**config.mk**
```make
export PLATFORM = ihp-sg13g2
export DESIGN_NAME = lif_sweep_scheduler
export DESIGN_NICKNAME = d
export VERILOG_FILES = /design/src/rtl/lif_sweep_scheduler.sv
export SDC_FILE = /design/constraint.sdc
export NUM_CORES = 1
export LEC_CHECK = 0
export ABC_AREA = 1
export BUFFER_PORTS_ARGS = -buffer_cell sg13g2_buf_2
export CORE_ASPECT_RATIO = 1.75
export CORE_UTILIZATION = 55
export DETAILED_ROUTE_END_ITERATION = 6
export GPL_ROUTABILITY_DRIVEN = 0
export GPL_TIMING_DRIVEN = 0
export PLACE_DENSITY = 0.83
export RECOVER_POWER = 100
export SETUP_SLACK_MARGIN = 0.4
export SYNTH_ARGS = -nofsm -noshare
export SYNTH_HDL_FRONTEND = slang
export SYNTH_SLANG_ARGS = --single-unit
export TNS_END_PERCENT = 1
```
**constraint.sdc**
```tcl
create_clock -name clk -period 1.6 [get_ports clk]
set_input_delay 0 -clock clk [delete_from_list [all_inputs] [get_ports clk]]
set_output_delay 0 -clock clk [all_outputs]
set_load 0.05 [all_outputs]
```
**src/rtl/lif_sweep_scheduler.sv**
```systemverilog
// rtl/lif_sweep_scheduler.sv - sweeps one shared LIF update unit across all neurons once per timestep
module lif_sweep_scheduler #(
  parameter int N_NEURONS = 8,
  parameter int IDX_W     = 3,
  parameter int DIV_W     = 23,
  parameter int I_W       = 8
) (
  input  logic                     clk,
  input  logic                     rst_n,
  input  logic                     ena,
  input  logic [DIV_W-1:0]         prescale,
  input  logic [N_NEURONS*I_W-1:0] cur_in,
  output logic                     upd_valid,
  input  logic                     upd_ready,
  output logic [IDX_W-1:0]         upd_idx,
  output logic [I_W-1:0]           upd_current,
  input  logic                     resp_valid,
  input  logic                     resp_spike,
  output logic [N_NEURONS-1:0]     spike_vec,
  output logic                     vec_valid,
  output logic                     busy,
  output logic                     overrun,
  input  logic                     ovr_clr
);

  typedef enum logic [1:0] {
    S_IDLE   = 2'd0,
    S_ISSUE  = 2'd1,
    S_WAIT   = 2'd2,
    S_COMMIT = 2'd3
  } state_t;

  localparam logic [IDX_W-1:0] LAST_IDX = IDX_W'(N_NEURONS - 1);

  state_t               state;
  state_t               state_nxt;
  logic [DIV_W-1:0]     div_cnt;
  logic                 tick;
  logic [IDX_W-1:0]     idx;
  logic [IDX_W-1:0]     idx_inc;
  logic [N_NEURONS-1:0] shadow;
  logic [N_NEURONS-1:0] shadow_upd;
  logic [I_W-1:0]       cur_lat;
  logic                 start_sweep;
  logic                 accept_resp;

  // A compare hit only counts while enabled; a count already past a lowered
  // prescale simply runs on and wraps at 2^DIV_W.
  assign tick    = ena && (div_cnt == prescale);
  assign idx_inc = idx + IDX_W'(1);

  assign upd_idx     = idx;
  assign upd_current = cur_lat;

  // Timestep prescaler: counts enabled cycles, wraps to zero on every tick.
  always_ff @(posedge clk) begin
    if (!rst_n) begin
      div_cnt <= '0;
    end else if (ena) begin
      div_cnt <= tick ? '0 : div_cnt + DIV_W'(1);
    end
  end

  // Sweep state register.
  always_ff @(posedge clk) begin
    if (!rst_n) begin
      state <= S_IDLE;
    end else begin
      state <= state_nxt;
    end
  end

  // Next-state and handshake outputs; a response is only taken in WAIT, so one
  // arriving in the handshake cycle or while idle falls on the floor.
  always_comb begin
    state_nxt   = state;
    upd_valid   = 1'b0;
    vec_valid   = 1'b0;
    busy        = (state != S_IDLE);
    start_sweep = 1'b0;
    accept_resp = 1'b0;
    case (state)
      S_IDLE: begin
        if (tick) begin
          start_sweep = 1'b1;
          state_nxt   = S_ISSUE;
        end
      end
      S_ISSUE: begin
        upd_valid = 1'b1;
        if (upd_ready) begin
          state_nxt = S_WAIT;
        end
      end
      S_WAIT: begin
        if (resp_valid) begin
          accept_resp = 1'b1;
          state_nxt   = (idx == LAST_IDX) ? S_COMMIT : S_ISSUE;
        end
      end
      S_COMMIT: begin
        vec_valid = 1'b1;
        state_nxt = S_IDLE;
      end
      default: begin
        state_nxt = S_IDLE;
      end
    endcase
  end

  // Shadow vector with the incoming spike merged at the outstanding index.
  always_comb begin
    shadow_upd      = shadow;
    shadow_upd[idx] = resp_spike;
  end

  // Sweep datapath. The vector is published on the edge into COMMIT so that
  // spike_vec already carries the new timestep while vec_valid pulses.
  always_ff @(posedge clk) begin
    if (!rst_n) begin
      idx       <= '0;
      shadow    <= '0;
      cur_lat   <= '0;
      spike_vec <= '0;
    end else if (start_sweep) begin
      idx     <= '0;
      shadow  <= '0;
      cur_lat <= cur_in[0 +: I_W];
    end else if (accept_resp) begin
      shadow <= shadow_upd;
      if (idx == LAST_IDX) begin
        spike_vec <= shadow_upd;
      end else begin
        idx     <= idx_inc;
        cur_lat <= cur_in[idx_inc*I_W +: I_W];
      end
    end
  end

  // Sticky overrun: a tick landing on any non-idle cycle, COMMIT included.
  // Setting takes priority over a simultaneous clear.
  always_ff @(posedge clk) begin
    if (!rst_n) begin
      overrun <= 1'b0;
    end else if (tick && busy) begin
      overrun <= 1'b1;
    end else if (ovr_clr) begin
      overrun <= 1'b0;
    end
  end

endmodule
```
**ihp-sg13g2_excerpts/config.mk**
```make
# From ihp-sg13g2/config.mk (excerpt)
# The design's config.mk overrides what is set with ?=.
export DONT_USE_CELLS += \
sg13g2_lgcp_1 \
sg13g2_sighold \
sg13g2_slgcp_1 \
sg13g2_dfrbp_2
export MIN_ROUTING_LAYER    ?= Metal2
export MAX_ROUTING_LAYER    ?= Metal5
```
**ihp-sg13g2_excerpts/tech.lef**
```lef
# From ihp-sg13g2/lef/sg13g2_tech.lef (excerpt)
LAYER Metal1
  TYPE ROUTING ;
  DIRECTION HORIZONTAL ;
  PITCH 0.42 ;
  WIDTH 0.16 ;
END Metal1
LAYER Metal2
  TYPE ROUTING ;
  DIRECTION VERTICAL ;
  PITCH 0.48 ;
  WIDTH 0.20 ;
END Metal2
LAYER Metal3
  TYPE ROUTING ;
  DIRECTION HORIZONTAL ;
  PITCH 0.42 ;
  WIDTH 0.20 ;
END Metal3
LAYER Metal4
  TYPE ROUTING ;
  DIRECTION VERTICAL ;
  PITCH 0.48 ;
  WIDTH 0.20 ;
END Metal4
LAYER Metal5
  TYPE ROUTING ;
  DIRECTION HORIZONTAL ;
  PITCH 0.42 ;
  WIDTH 0.20 ;
END Metal5
# From ihp-sg13g2/lef/sg13g2_stdcell.lef (excerpt)
SITE CoreSite
  CLASS CORE ;
  SIZE 0.48 BY 3.78 ;
END CoreSite
```
**ihp-sg13g2_excerpts/setRC.tcl**
```tcl
# From ihp-sg13g2/setRC.tcl (excerpt)
# Resistance in kohm and capacitance in pF, per um of wire. Final timing uses extracted values instead.
set_layer_rc -layer Metal2 -resistance 2.53519E-03 -capacitance 1.69121E-04
set_layer_rc -layer Metal3 -resistance 1.54329E-03 -capacitance 1.82832E-04
set_layer_rc -layer Metal4 -resistance 6.31424E-04 -capacitance 1.66454E-04
set_layer_rc -layer Metal5 -resistance 6.84051E-04 -capacitance 8.57431E-05
set_wire_rc -signal -resistance 2.07259E-03 -capacitance 1.73072E-04
set_wire_rc -clock -resistance 2.48603E-03 -capacitance 1.44812E-04
```
**ihp-sg13g2_excerpts/cells.lib**
```liberty
/* Excerpt of the cell library that the flow read, with its values unchanged. Cells: for some kinds
   of gate, the type with the most instances after synthesis of the first run. It also covers part
   of the worst setup path after layout of the first run. Delay tables are given for some arcs of
   that path. Other cells, attributes and tables are omitted. */
/* ihp-sg13g2/lib/sg13g2_stdcell_typ_1p20V_25C.lib */
library (sg13g2_stdcell_typ_1p20V_25C) {
  delay_model : table_lookup;
  capacitive_load_unit (1,pf);
  leakage_power_unit : "1pW";
  time_unit : "1ns";
  voltage_unit : "1V";
  nom_temperature : 25;
  nom_voltage : 1.2;
  operating_conditions (sg13g2_stdcell_typ_1p20V_25C) {
    process : 1;
    temperature : 25;
    voltage : 1.2;
  }
  lu_table_template (TIMING_DELAY_7x7ds1) {
    variable_1 : input_net_transition;
    variable_2 : total_output_net_capacitance;
  }
  cell (sg13g2_a21oi_1) {
    area : 9.072;
    cell_leakage_power : 114.477;
    pin (Y) {
      direction : "output";
      function : "!((A1*A2)+B1)";
    }
    pin (A1) {
      direction : "input";
      capacitance : 0.00301392;
    }
    pin (A2) {
      direction : "input";
      capacitance : 0.00304949;
    }
    pin (B1) {
      direction : "input";
      capacitance : 0.00287829;
    }
  }
  cell (sg13g2_buf_8) {
    area : 23.5872;
    pin (X) {
      direction : "output";
      function : "A";
      timing () {
        related_pin : "A";
        timing_sense : positive_unate;
        timing_type : combinational;
        cell_rise (TIMING_DELAY_7x7ds1) {
          index_1 ("0.0186, 0.0966, 0.174, 0.3294, 0.6408, 1.263, 2.5074");
          index_2 ("0.001, 0.1872, 0.312, 0.5184, 0.864, 1.44, 2.4");
          values ( \
            "0.0558704, 0.128711, 0.172578, 0.244419, 0.365035, 0.565099, 0.898737", \
            "0.0936785, 0.167695, 0.211413, 0.283443, 0.403843, 0.604508, 0.938082", \
            "0.118276, 0.194256, 0.23788, 0.309986, 0.430223, 0.630608, 0.964049", \
            "0.153844, 0.234287, 0.277558, 0.348997, 0.468887, 0.668695, 1.00243", \
            "0.202884, 0.292883, 0.335451, 0.406911, 0.526009, 0.725633, 1.05896", \
            "0.269509, 0.377137, 0.419155, 0.489546, 0.608051, 0.806617, 1.13888", \
            "0.359444, 0.487487, 0.536873, 0.606497, 0.725066, 0.923544, 1.25452" \
          );
        }
      }
    }
    pin (A) {
      direction : "input";
      capacitance : 0.00856578;
    }
  }
  cell (sg13g2_dfrbpq_1) {
    area : 48.9888;
    cell_leakage_power : 510.516;
    pin (Q) {
      direction : "output";
      function : "IQ";
    }
    pin (CLK) {
      direction : "input";
      capacitance : 0.00276968;
    }
    pin (D) {
      direction : "input";
      capacitance : 0.00141962;
    }
    pin (RESET_B) {
      direction : "input";
      capacitance : 0.00508666;
    }
    ff (IQ,IQN) {
      clear : "RESET_B'";
      clocked_on : "CLK";
      next_state : "D";
    }
  }
  cell (sg13g2_dfrbpq_2) {
    area : 50.8032;
    pin (Q) {
      direction : "output";
      function : "IQ";
      timing () {
        related_pin : "CLK";
        timing_sense : non_unate;
        timing_type : rising_edge;
        cell_rise (TIMING_DELAY_7x7ds1) {
          index_1 ("0.0186, 0.0966, 0.174, 0.3294, 0.6408, 1.263, 2.5074");
          index_2 ("0.001, 0.0468, 0.078, 0.1296, 0.216, 0.36, 0.6");
          values ( \
            "0.167479, 0.239245, 0.282804, 0.354412, 0.474129, 0.673521, 1.006", \
            "0.205028, 0.276785, 0.320311, 0.392013, 0.511729, 0.711206, 1.04357", \
            "0.230715, 0.302456, 0.345941, 0.417511, 0.537241, 0.736556, 1.0695", \
            "0.269105, 0.340814, 0.384362, 0.455974, 0.575667, 0.774967, 1.10725", \
            "0.3243, 0.396061, 0.439583, 0.511148, 0.630938, 0.830225, 1.16242", \
            "0.400433, 0.47233, 0.515871, 0.587529, 0.707205, 0.906748, 1.23883", \
            "0.502744, 0.575123, 0.618683, 0.690349, 0.810033, 1.00941, 1.34157" \
          );
        }
      }
    }
    pin (CLK) {
      direction : "input";
      capacitance : 0.00277906;
    }
    pin (D) {
      direction : "input";
      capacitance : 0.00142328;
    }
    pin (RESET_B) {
      direction : "input";
      capacitance : 0.00513072;
    }
    ff (IQ,IQN) {
      clear : "RESET_B'";
      clocked_on : "CLK";
      next_state : "D";
    }
  }
  cell (sg13g2_inv_1) {
    area : 5.4432;
    cell_leakage_power : 63.0032;
    pin (Y) {
      direction : "output";
      function : "!(A)";
    }
    pin (A) {
      direction : "input";
      capacitance : 0.00286745;
    }
  }
  cell (sg13g2_nand2_1) {
    area : 7.2576;
    cell_leakage_power : 81.2456;
    pin (Y) {
      direction : "output";
      function : "!(A*B)";
    }
    pin (A) {
      direction : "input";
      capacitance : 0.00288593;
    }
    pin (B) {
      direction : "input";
      capacitance : 0.00297812;
    }
  }
  cell (sg13g2_nor2_1) {
    area : 7.2576;
    cell_leakage_power : 82.9235;
    pin (Y) {
      direction : "output";
      function : "!(A+B)";
    }
    pin (A) {
      direction : "input";
      capacitance : 0.00304068;
    }
    pin (B) {
      direction : "input";
      capacitance : 0.00291906;
    }
  }
  cell (sg13g2_nor2b_1) {
    area : 9.072;
    pin (Y) {
      direction : "output";
      function : "!(A+!B_N)";
      timing () {
        related_pin : "A";
        timing_sense : negative_unate;
        timing_type : combinational;
        cell_rise (TIMING_DELAY_7x7ds1) {
          index_1 ("0.0186, 0.0966, 0.174, 0.3294, 0.6408, 1.263, 2.5074");
          index_2 ("0.001, 0.0234, 0.039, 0.0648, 0.108, 0.18, 0.3");
          values ( \
            "0.035322, 0.168088, 0.258256, 0.406608, 0.655046, 1.06863, 1.75833", \
            "0.0582541, 0.20336, 0.293643, 0.442558, 0.691437, 1.1055, 1.79641", \
            "0.0706163, 0.236802, 0.328509, 0.477004, 0.725775, 1.13966, 1.83025", \
            "0.0874777, 0.29499, 0.396034, 0.549591, 0.798989, 1.21307, 1.90281", \
            "0.110197, 0.382883, 0.507566, 0.682776, 0.945476, 1.363, 2.05223", \
            "0.139934, 0.503086, 0.664438, 0.88547, 1.19399, 1.64713, 2.34657", \
            "0.178388, 0.659803, 0.878622, 1.17002, 1.56731, 2.11396, 2.89765" \
          );
        }
      }
    }
    pin (A) {
      direction : "input";
      capacitance : 0.00292348;
    }
    pin (B_N) {
      direction : "input";
      capacitance : 0.00226593;
    }
  }
}
```
; Word level (Yosys, flattened, before mapping)
; Index checks and enable logic that the tools add are counted.
[word_totals]
regBits = 53
inputBits = 94
out_inout_bits = 23
elab_cells = 56
[op_classes]
add_sub_neg = 2
magnitude_cmp = 2
eq_ne = 9
shifts = 1
n_mux = 20
bitwise_logic = 3
reduce_logical = 12
[ops]
columns = cell, n
row1 = indexed part select 64 x 7 -> 8 bit, 1
row2 = 2-to-1 mux 8 bit, 3
row3 = "adder 23 x 1 -> 23 bit, second input constant", 1
row4 = equality test 23 bit, 1
row5 = 2-to-1 mux 23 bit, 1
row6 = 2-to-1 mux 1 bit, 9
row7 = bitwise mux 8 bit, 1
row8 = 2-to-1 mux 2 bit, 4
row9 = "inequality test 2 bit, second input constant", 4
row10 = case mux 2 bit (4 select lines), 1
row11 = AND reduction 3 bit, 2
row12 = nonzero test 2 bit, 3
row13 = "equality test 2 bit, second input constant", 2
row14 = "less-than comparator 3 x 4 -> 1 bit, second input constant", 1
row15 = AND reduction 2 bit, 2
row16 = "adder 3 x 1 -> 3 bit, second input constant", 1
row17 = demux 1 bit (select 3 bit), 1
row18 = "equality test 3 bit, second input constant", 1
row19 = "greater-or-equal comparator 3 x 1 -> 1 bit, second input constant", 1
row20 = logical AND 1 bit, 3
row21 = NOT 1 bit, 3
row22 = "equality test 2 x 1 -> 1 bit, second input constant", 1
row23 = logical NOT 2 bit, 1
row24 = OR reduction 2 bit, 1

; Logic depth before layout (Yosys ltp)
; Gate-level depths: netlist of the first run.
[logic_depth]
ltp_word = 6
depth_mapped = 14
mapped_depth_nobuf = 13

; Least setup slack after synthesis of the first run
; Ideal clock, no wire load.
[synth_timing]
path_type = flip-flop to flip-flop
start = reg idx[0], in the netlist upd_idx[0]
end = reg cur_lat[6], in the netlist upd_current[6]
setup_time_ns = 0.126
arrival_time_ns = 1.108
required_ns = 1.474
slack_ns = 0.366
path_stages_with_launch = 10
n_path_buf = 1
synth_period_minus_slack_ns = 1.234
path_cell_list = dfrbpq_1 nand2_1 inv_1 buf_2 a22oi_1 nand3_1 nand3_1 nand2_1 nand2_1 a21oi_1
[synth_via]
elab_chain_len = 5
word_cells_on_any_way = 8
cone_classes = 1 x add/sub / 2 x eq/ne / 1 x shift / 3 x mux / 1 x reduce/logical
[synth_lines]
columns = element, line_no
row1 = from (decl), 39  ; logic [IDX_W-1:0] idx;
row2 = from (signal assigned), 134  ; idx <= idx_inc;
row3 = adder 3 x 1 -> 3 bit, 50  ; assign idx_inc = idx + IDX_W'(1);
row4 = indexed part select 64 x 7 -> 8 bit, 135  ; cur_lat <= cur_in[idx_inc*I_W +: I_W];
row5 = 2-to-1 mux 8 bit, 131  ; if (idx == LAST_IDX) begin
row6 = 2-to-1 mux 8 bit, 129  ; end else if (accept_resp) begin
row7 = 2-to-1 mux 8 bit, 125  ; end else if (start_sweep) begin
row8 = to (signal assigned), 128  ; cur_lat <= cur_in[0 +: I_W];
row9 = to (signal assigned), 135
row10 = to (decl), 43  ; logic [I_W-1:0] cur_lat;
; Several ways; a longest one is shown, not always the timed one. The select of a mux whose other input is x is not followed.
; A chain may end at the register's enable or synchronous reset.

; Worst setup path after layout of the first run
[layout_timing]
start = reg div_cnt[21]
end = reg div_cnt[3]
[layout_via]
elab_chain_len = 3
[layout_lines]
columns = element, line_no
row1 = from (decl), 37  ; logic [DIV_W-1:0] div_cnt;
row2 = from (signal assigned), 60  ; div_cnt <= tick ? '0 : div_cnt + DIV_W'(1);
row3 = equality test 23 bit, 49  ; assign tick = ena && (div_cnt == prescale);
row4 = logical AND 1 bit, 49
row5 = 2-to-1 mux 23 bit, 60
; No other way between the ends.

; Cells and area after synthesis of the first run, for the excerpt's cell types
[synth_cells_by_type]
columns = cell, n, total_area_um2
row1 = nand2_1, 170, 1233.8
row2 = nor2_1, 69, 500.8
row3 = inv_1, 63, 342.9
row4 = dfrbpq_1, 52, 2547.4
row5 = a21oi_1, 48, 435.5
row6 = nor2b_1, 14, 127.0
row7 = types not in the excerpt (22), 164, 1701.4
row8 = all cells, 580, 6888.7

; Worst setup path after layout of the first run, arc by arc
; Loads are pin plus wire capacitance. Wire resistance can move a delay away from a plain table lookup.
[layout_path_start]
path_type = flip-flop to flip-flop
launch_clk_at_ns = 0.1759
[layout_path_arcs]
columns = cell, arc, edges, wire_delay_in_ns, in_slew_ns, output_load_pF, arc_delay_ns
row1 = dfrbpq_2, CLK -> Q, rise -> rise, 0.0000, 0.0308, 0.0153, 0.1957
row2 = inv_1, A -> Y, rise -> fall, 0.0001, 0.0441, 0.0105, 0.0521
row3 = nand2_1, A -> Y, fall -> rise, 0.0001, 0.0420, 0.0078, 0.0506
row4 = nand2_2, B -> Y, rise -> fall, 0.0001, 0.0450, 0.0103, 0.0627
row5 = nor2_1, A -> Y, fall -> rise, 0.0002, 0.0468, 0.0040, 0.0682
row6 = nand2_1, A -> Y, rise -> fall, 0.0000, 0.0537, 0.0065, 0.0653
row7 = nor2_2, A -> Y, fall -> rise, 0.0000, 0.0525, 0.0080, 0.0714
row8 = nand2_1, B -> Y, rise -> fall, 0.0002, 0.0551, 0.0065, 0.0710
row9 = nor2b_1, A -> Y, fall -> rise, 0.0001, 0.0518, 0.0143, 0.1272
row10 = buf_8, A -> X, rise -> rise, 0.0002, 0.1357, 0.0285, 0.1171
row11 = nor2_1, A -> Y, rise -> fall, 0.0003, 0.0323, 0.0122, 0.0572
row12 = buf_8, A -> X, fall -> fall, 0.0001, 0.0486, 0.0425, 0.0917
row13 = inv_1, A -> Y, fall -> rise, 0.0001, 0.0311, 0.0159, 0.0688
row14 = buf_8, A -> X, rise -> rise, 0.0002, 0.0722, 0.0479, 0.0998
row15 = buf_16, A -> X, rise -> rise, 0.0012, 0.0379, 0.0525, 0.0752
row16 = nor3_1, C -> Y, rise -> fall, 0.0005, 0.0271, 0.0032, 0.0315
[layout_path_end]
arrival_time_ns = 1.4848
required_ns = 1.6528
slack_ns = 0.1680

==> summary.txt, run 1 <==
status: completed
die width: 120 microns
DRC violations left: 0
Crit Path Category: reg -> reg
Max Freq: 698 MHz
crit path DAT: 1.48 ns
Pwr Total: 3.24 mW
internal power: 2.52 mW
worst-margin pin slew: 0.241 ns
final setup violation count: 0
TritonRoute pass-1 iters: 5
root buffer cell: buf_8
Initial Util: 0.571
static leakage: 229 nW
Via density: 5.65
Maximum Capacitance Violations: 0
Cell Count Post-Placement: 767
Hold EP: overrun
Worst Setup SP: div_cnt[21]
reg2reg setup slack: 0.17 ns
Hold Path Class: in -> reg
power share of the sequential group: 0.571
Worst EP required: 1.65 ns
Nets: 891
RSZ-0062 raised after global routing: yes
worst skew pair latency: 0.18 ns
largest net degree at the start of global routing: 9
CTS tree: done
vias in the first global route: 4,205
Max Buffers Root-to-Sink: 2
Hold Path Stages: 3
total CTS buffers: 9
CP max-delay cell: dfrbpq_2
Synth Register Bits: 52
Routed Antenna Nets: 0
post-synth top area cell: dfrbpq_1
Multi-input gate area: 3810 sq um
Reg2Reg Depth: 15
Layout Utilization: 0.757
final worst path period need: 1.43 ns
Psw: 0.726 mW
H-tree depth: 3
Synth Area per Inst: 11.9 sq um
GR Overflow Total: 0
Overall Global Routing Usage: 0.116
Post-CTS Hold Buffers: 0
share of cells above drive strength 1: 0.246
final hold viol count: 0
CTS sink count: 52
CP cell instances: inv_1 > nand2_1 > nand2_2 > nor2_1 > nand2_1 > nor2_2 > nand2_1 > nor2b_1 > buf_8 > nor2_1 > buf_8 > inv_1 > buf_8 > buf_16 > nor3_1
count of pins over their slew limit: 0
fin cells: 802
Worst Setup Start Kind: flip-flop
Syn Std Cell Area: 6890 sq um
routed wl Metal4: 1.83 mm
wl on Metal2: 10.1 mm
Routed WL per cell: 22.8 microns
WL final: 18.3 mm
diode count: 0
initial antenna violation count: 0
tapcell count: 0
post-synthesis sequential area ratio: 0.370
Sw Share: 0.224
post-synthesis cell type count: 28
WP buf/inv: 6
CP peak stage delay: 0.20 ns
port buffer count: 116
layout overhead on the synthesized area: 32.5%
clock-pin slew on the worst setup and hold paths: 0.03 ns
# rows: 38
Logic pwr share: 0.193
max-fanout violation count: 0
first-pass GRT wire length: 27.7 mm
reg2reg start: div_cnt[21]
via count: 4,534
Pwr Density: 355 nW/um^2
Detailed Place HPWL: 15.0 mm
pre-CTS setup slack: -0.152 ns
final clock skew: 0.00437 ns
fill cell count: 594
Crit. End Element: flip-flop
hold path start: ovr_clr
Max VDD drop: 8.96 mV
Reg area: 2590 sq um
DR WL Metal3: 6.30 mm
Crit path max-delay family: simple AND/OR/NAND/NOR gates
die area: 21,900 sq um
CP max FO: 8
I/O pin count: 117
Ys Warns: 1
final worst setup slack: 0.168 ns
largest cells by area after synthesis: dfrbpq_1, nand2_1, nor2_1
worst-case hold slack: 0.0270 ns
terminus of the critical flop-to-flop path: div_cnt[3]
Core Region: 12,100 sq um
Tcrit/Tclk final: 0.895
Slew HR: 0.904
post-synth top area share: 0.370
Synth Instances: 580
clock network power share: 0.237
drt initial violations: 272
die height: 183 microns
layer usage:
layer	vias to the layer above	share of wire	global-route usage
Metal3	240	0.34	0.138
Metal1	2270	-	-
Metal4	0	0.10	0.0119
Metal5	-	0	0
Metal2	2024	0.56	0.336
through the flow:
step	cell area, sq um	setup TNS (ns)
2_1_floorplan	7260	0
3_3_place_gp	8320	0
3_5_place_dp	8460	-1.73
4_1_cts	9180	0
5_1_grt	9130	0
6_report	9130	0
cell families after synthesis:
logic type / after synthesis / synth area share
other: 1 / 0.00105
AOI/OAI and AO/OA: 81 / 0.110
xor gates and xnor gates: 18 / 0.0379
buffers and inverters: 89 / 0.0851
and+or+nand+nor: 339 / 0.396
DFF: 52 / 0.370
cells in the final DEF (no fill, tap or decap), types with 19 or more instances in the layout:
cell type	count
dfrbpq_2	22
inv_1	59
tiehi	52
dfrbpq_1	30
nor2_1	65
nand2_1	161
buf_2	103
o21ai_1	19
a21oi_1	48
nand3_1	34
buf_1	55
timing repair:
action,in CTS,in global routing
pin swaps,16,4
setup endpoints to repair,50,52
gates resized for setup,87,3
setup buffers,16,3
state kept, by name (all words and copies together), names as in the netlist:
signal	flops
upd_current	8
overrun	1
div_cnt	23
shadow	7
upd_idx	3
state	2
spike_vec	8
worst min-delay path: cells and delay by family:
family / cells / cell delay [ns]
AND/OR/NAND/NOR: 1 / 0.06
buffers and inverters: 1 / 0.05
AO/OA/AOI/OAI: 1 / 0.05
layout make-up:
cell class | instances | share of cell area
Timing Repair Buffer | 155 | 0.162
Inverter | 72 | 0.0479
Buffer | 17 | 0.0197
Sequential cell | 52 | 0.283
Multi-Input combinational cell | 438 | 0.417
Tie cell | 52 | 0.0413
Clock buffer | 12 | 0.0256
Clock inverter | 4 | 0.00238
worst max-delay path by stage:
stage,end,depth (start not counted)
global placement,div_cnt[21],8
CTS,div_cnt[22],8
floorplan,upd_current[3],10
finish,div_cnt[3],15
detailed placement,upd_current[4],15
global route,div_cnt[1],14
synth_stat cells, drive strengths merged:
library cell    n
a21oi          48
a22oi          14
and2            4
and3            4
buf            17
dfrbpq         52
inv            72
nand2         174
nand2b          9
nand3          34
nand3b          3
nand4           8
nor2           75
nor2b          15
nor3           12
nor4            1
o21ai          19
tiehi           1
xnor2          12
xor2            6
power groups by stage:
stage                     combinational [mW]  sequential (mW)  clock (mW)
after floorplan                        0.318             1.89           0
after global placement                 0.535             1.86           0
after detailed placement               0.573             1.86           0
after CTS                              0.629             1.85       0.779
after global routing                   0.684             1.85       0.822
final                                  0.625             1.85       0.767
Note: power is estimated with default switching activity, not from simulation.
==> run 2, diff against run 1 <==
--- a/config.mk
+++ b/config.mk
@@ -5,16 +5,16 @@
 export SDC_FILE = /design/constraint.sdc
 export NUM_CORES = 1
 export LEC_CHECK = 0
-export ABC_AREA = 1
 export BUFFER_PORTS_ARGS = -buffer_cell sg13g2_buf_2
 export CORE_ASPECT_RATIO = 1.75
-export CORE_UTILIZATION = 55
+export CORE_UTILIZATION = 53
 export DETAILED_ROUTE_END_ITERATION = 6
 export GPL_ROUTABILITY_DRIVEN = 0
 export GPL_TIMING_DRIVEN = 0
-export PLACE_DENSITY = 0.83
+export PLACE_DENSITY = 0.82
 export RECOVER_POWER = 100
 export SETUP_SLACK_MARGIN = 0.4
+export SKIP_CTS_REPAIR_TIMING = 1
 export SYNTH_ARGS = -nofsm -noshare
 export SYNTH_HDL_FRONTEND = slang
 export SYNTH_SLANG_ARGS = --single-unit
==> run 2 against run 1 <==
Total power fell by 15%. Final area fell by 9.2%. Via count fell by 21%. Register-to-register slack got worse by 0.06 ns.
==> summary.txt, run 2 <==
fill cell count: 578 (-2.7%)
diode count: 0 (unchanged)
final worst setup slack: 0.105 ns (-0.0633 ns)
Post-synth top flop: dfrbpq_1
worst skew pair latency: 0.18 ns (about the same)
Crit. End Element: flip-flop
root buffer cell: buf_8
CTS sink count: 52 (unchanged)
layout overhead on the synthesized area: 34.4%
Max Buffers Root-to-Sink: 2 (unchanged)
Syn Std Cell Area: 6160 sq um (-11%)
die width: 117 microns (-2.6%)
wl on Metal2: 8.85 mm (-13%)
largest net degree at the start of global routing: 9 (unchanged)
routed wl Metal4: 1.22 mm (-33%)
CP max FO: 8 (unchanged)
Hold Path Stages: 3 (unchanged)
clock-pin slew on the worst setup and hold paths: 0.03 ns (about the same)
design area: 8290 sq um (-9.2%)
Post-synth top cells: dfrbpq_1, nor2_1, o21ai_1
worst-margin pin slew: 0.312 ns (+0.0712 ns)
Pwr Total: 2.76 mW (-15%)
post-synth top area share: 0.413 (+0.0436)
final worst path period need: 1.50 ns (+0.0633 ns)
placed cell area: 7740 sq um (-8.5%)
Synth Register Bits: 52 (unchanged)
Routed Antenna Nets: 0 (unchanged)
Ys Warns: 1 (unchanged)
commonest non-fill, non-tap cell in the layout: buf_2
pre-CTS setup slack: -0.137 ns (+0.0154 ns)
share of cells above drive strength 1: 0.234 (-0.0112)
WL final: 15.4 mm (-16%)
Psw: 0.434 mW (-40%)
Tcrit/Tclk final: 0.935 (+0.0396)
Cell Count Post-Placement: 595 (-22%)
die area: 20,700 sq um (-5.5%)
final hold viol count: 0 (unchanged)
Slew HR: 0.876 (-0.0284)
die height: 178 microns (-2.9%)
max reg flops: 23 (unchanged)
post-synth top area cell: dfrbpq_1
Max Freq: 669 MHz (-4.2%)
final setup violation count: 0 (unchanged)
GR Overflow Total: 0 (unchanged)
# rows: 37 (-2.6%)
register with the most flip-flops: div_cnt
post-synthesis cell type count: 33 (+18%)
static leakage: 233 nW (+1.7%)
Overall Global Routing Usage: 0.101 (-0.0148)
Synth Instances: 410 (-29%)
clock network power share: 0.281 (+0.044)
setup TNS: 0 ns (unchanged)
Core Region: 11,300 sq um (-6.0%)
Sw Share: 0.157 (-0.0668)
port buffer count: 113 (-2.6%)
TritonRoute pass-1 iters: 5 (unchanged)
Max VDD drop: 4.69 mV (-48%)
status: completed
Via density: 5.70 (+0.91%)
drt initial violations: 241 (-11%)
first-pass GRT wire length: 22.8 mm (-17%)
tapcell count: 0 (unchanged)
Layout Utilization: 0.730 (-0.0263)
DR WL Metal3: 5.34 mm (-15%)
H-tree depth: 3 (unchanged)
largest cells by area after synthesis: dfrbpq_1, xor2_1, nor2_1
initial antenna violation count: 0 (unchanged)
crit path DAT: 1.55 ns (+0.07 ns)
total CTS buffers: 9 (unchanged)
Multi-input gate area: 3300 sq um (-13%)
Pwr Density: 333 nW/um^2 (-6.2%)
Routed WL per cell: 24.6 microns (+7.9%)
Worst EP required: 1.65 ns (about the same)
count of pins over their slew limit: 0 (unchanged)
power share of the sequential group: 0.640 (+0.069)
post-synthesis sequential area ratio: 0.413 (+0.0436)
Synth Area per Inst: 15.0 sq um (+27%)
Maximum Capacitance Violations: 0 (unchanged)
Initial Util: 0.543 (-0.0277)
vias in the first global route: 3,420 (-19%)
Logic pwr share: 0.079 (-0.114)
fin cells: 627 (-22%)
max-fanout violation count: 0 (unchanged)
Detailed Place HPWL: 12.7 mm (-15%)
Reg2Reg Depth: 11 (-4)
most frequent cells in the layout: buf_2, buf_1, tiehi
I/O pin count: 117 (unchanged)
Reg area: 2560 sq um (-1.1%)
final clock skew: 0.00499 ns (+0.000621 ns)
count leader, synth: dfrbpq_1
Crit Path Category: reg -> reg
worst-case hold slack: 0.0409 ns (+0.0139 ns)
internal power: 2.33 mW (-7.6%)
Worst Setup Start Kind: flip-flop
RSZ-0062 raised after global routing: yes
Hold Path Class: in -> reg
Nets: 716 (-20%)
CTS tree: done
via count: 3,577 (-21%)
DRC violations left: 0 (unchanged)
run 2: cell types whose count changed after synthesis, sizes merged, moves of 8 or more:
cell    before  now
buf         17   30
a21oi       48   30
inv         72   17
o21ai       19   31
xor2         6   28
nor4         1    9
nand3       34    9
mux2         0    9
nand2b       9   19
nor2        75   47
nand2      174   29
run 2: power by group through the flow:
| stage | clock network, mW | registers (mW) | logic [mW] |
|---|---|---|---|
| floorplan | 0 | 1.78 | 0.0932 |
| global placement | 0 | 1.78 | 0.181 |
| detailed placement | 0 | 1.78 | 0.190 |
| CTS | 0.790 | 1.77 | 0.191 |
| global route | 0.833 | 1.77 | 0.238 |
| finish | 0.775 | 1.77 | 0.218 |
run 2: metal layers:
layer	global-route usage	share of wire
Metal2	0.301	0.57
Metal5	0	0
Metal3	0.121	0.35
Metal4	0.00914	0.079
run 2: logic make-up after synthesis:
logic type,synth area share
compound gates,0.147
xor+xnor,0.101
buf+inv,0.0651
flops,0.413
mux,0.0330
other cells,0.00118
simple gates,0.240
run 2: cell type report:
class,instances,area share
multi-input cells,310,0.399
flip-flops and latches,52,0.309
repair buffers,150,0.166
tie cells,52,0.0455
plain buffers,30,0.0390
clock buffers,12,0.0282
inverters,17,0.0112
clock inverters,4,0.00263
run 2: final timing paths:
check	endpoint	slack, ns	startpoint
worst max-delay path	shadow[5]	0.10	div_cnt[14]
worst min-delay path	state[1]	0.04	upd_ready
worst max register to register	shadow[5]	0.10	div_cnt[14]
worst min register to register	spike_vec[4]	0.30	shadow[4]
run 2: critical path, cell delays in order (launching register included):
cell	delay [ns]
dfrbpq_1	0.17
buf_1	0.09
xor2_1	0.12
nor4_2	0.17
nand4_1	0.19
or4_1	0.24
buf_8	0.09
buf_16	0.07
nand2_2	0.05
buf_8	0.08
buf_16	0.07
a21oi_2	0.03
==> run 3, diff against run 2 <==
==> constraint.sdc (replaced) <==
create_clock -name clk -period 1.6 [get_ports clk]
set_input_delay 0.4 -clock clk [delete_from_list [all_inputs] [get_ports clk]]
set_output_delay 0.4 -clock clk [all_outputs]
set_load 0.05 [all_outputs]
==> run 3 against run 2 <==
Utilization shrank 0.53 points. First-iteration DRC count shrank 1.2%. Clock skew grew 0.0012 ns. Final area shrank 0.72%. Combinational power shrank 2%. Worst hold slack gained 0.25 ns. Global-route usage is essentially flat. Total power shrank 1.3%. Clock power shrank 3.9%.
==> summary.txt, run 3 (synthesis gave the netlist of run 2 again) <==
worst-case hold slack: 0.291 ns (+0.250 ns)
worst-margin pin slew: 0.362 ns (+0.0506 ns)
die height: 178 microns (unchanged)
Core Region: 11,300 sq um (unchanged)
WL final: 15.3 mm (-0.66%)
Routed WL per cell: 24.7 microns (+0.30%)
Max Freq: 653 MHz (-2.4%)
via count: 3,563 (-0.39%)
status: completed
I/O pin count: 117 (unchanged)
fin cells: 621 (-0.96%)
total CTS buffers: 9 (unchanged)
layout overhead on the synthesized area: 33.5%
Detailed Place HPWL: 12.8 mm (+0.38%)
final setup violation count: 0 (unchanged)
largest net degree at the start of global routing: 9 (unchanged)
Overall Global Routing Usage: 0.101 (+0.000447)
static leakage: 243 nW (+4.5%)
commonest non-fill, non-tap cell in the layout: buf_2
Routed Antenna Nets: 0 (unchanged)
CP max FO: 8 (unchanged)
register with the most flip-flops: div_cnt
die width: 117 microns (unchanged)
placed cell area: 7710 sq um (-0.42%)
tapcell count: 0 (unchanged)
DRC violations left: 0 (unchanged)
Crit Path Category: in -> reg
final worst path period need: 1.53 ns (+0.0361 ns)
Nets: 713 (-0.42%)
wl on Metal2: 8.68 mm (-1.9%)
count of pins over their slew limit: 0 (unchanged)
DR WL Metal3: 5.43 mm (+1.7%)
final worst setup slack: 0.0686 ns (-0.0361 ns)
initial antenna violation count: 0 (unchanged)
Max VDD drop: 4.18 mV (-11%)
H-tree depth: 3 (unchanged)
max-fanout violation count: 0 (unchanged)
Max Buffers Root-to-Sink: 2 (unchanged)
max reg flops: 23 (unchanged)
worst skew pair latency: 0.17 ns (about the same)
most frequent cells in the layout: buf_2, buf_1, tiehi
CTS sink count: 52 (unchanged)
Slew HR: 0.855 (-0.0202)
Via density: 5.74 (+0.57%)
share of cells above drive strength 1: 0.224 (-0.0106)
Cell Count Post-Placement: 595 (unchanged)
first-pass GRT wire length: 22.9 mm (+0.47%)
# rows: 37 (unchanged)
Pwr Density: 331 nW/um^2 (-0.54%)
routed wl Metal4: 1.20 mm (-2.1%)
Global Route Metal4 Usage: 0.0101 (+0.000937)
die area: 20,700 sq um (unchanged)
Initial Util: 0.543 (unchanged)
RSZ-0062 raised after global routing: yes
clock-pin slew on the worst setup and hold paths: 0.03 ns (about the same)
Maximum Capacitance Violations: 0 (unchanged)
GR Overflow Total: 0 (unchanged)
Hold Path Class: reg -> reg
vias in the first global route: 3,476 (+1.6%)
design area: 8230 sq um (-0.72%)
Layout Utilization: 0.725 (-0.00528)
Metal3 GRT Util: 0.125 (+0.00358)
TritonRoute pass-1 iters: 5 (unchanged)
GR Util Metal2: 0.297 (-0.00375)
Tcrit/Tclk final: 0.957 (+0.0225)
Worst Setup Start Kind: input pin
diode count: 0 (unchanged)
drt initial violations: 238 (-1.2%)
port buffer count: 113 (unchanged)
gr busiest metal: Metal2
crit path DAT: 1.59 ns (+0.04 ns)
fill cell count: 551 (-4.7%)
final hold viol count: 0 (unchanged)
Crit. End Element: flip-flop
CTS tree: done
root buffer cell: buf_8
Worst EP required: 1.66 ns (about the same)
pre-CTS setup slack: -0.385 ns (-0.249 ns)
final clock skew: 0.00622 ns (+0.00123 ns)
[run 3: metal layers]
metal   up-vias  share of wire
Metal1     1824              -
Metal3      167           0.35
Metal5        -        0.00026
Metal4        2          0.078
Metal2     1570           0.57
[run 3: final timing paths]
path                from            to  slack (ns)  depth (start not counted)
max          prescale[3]    div_cnt[9]        0.07                         10
max reg2reg   div_cnt[0]    div_cnt[9]        0.10                         10
min            shadow[4]  spike_vec[4]        0.29                          2
min reg2reg    shadow[4]  spike_vec[4]        0.29                          2
[run 3: worst max-delay path, cell delays in order]
cell and delay, ns:
buf_16 0.06, xor2_1 0.12, buf_1 0.10, nor4_1 0.15, and4_1 0.25, a21o_1 0.12, buf_1 0.09, buf_2 0.10
buf_2 0.14, nor2_1 0.06
[run 3: layout make-up]
| type | count | area [sq um] | share of cell area |
|---|---|---|---|
| clock inverters | 4 | 21.8 | 0.00265 |
| repair buffers | 147 | 1360 | 0.165 |
| flip-flops and latches | 52 | 2550 | 0.310 |
| multi-input cells | 310 | 3290 | 0.400 |
| plain buffers | 30 | 323 | 0.0393 |
| tie cells | 52 | 377 | 0.0459 |
| clock buffers | 9 | 212 | 0.0258 |
| inverters | 17 | 92.5 | 0.0112 |
[run 3: through the flow]
| stage | setup TNS, ns | power, mW |
|---|---|---|
| 2_1_floorplan | 0 | 1.88 |
| 3_3_place_gp | -0.441 | 1.96 |
| 3_5_place_dp | -7.61 | 1.97 |
| 4_1_cts | -1.94 | 2.72 |
| 5_1_grt | -0.0219 | 2.81 |
| 6_report | 0 | 2.73 |
[run 3: report_power, final]
group,total [mW],switching (mW),internal (mW)
logic,0.214,0.0950,0.119
registers,1.77,0.00293,1.76
clock network,0.745,0.323,0.422
total,2.73,0.421,2.30
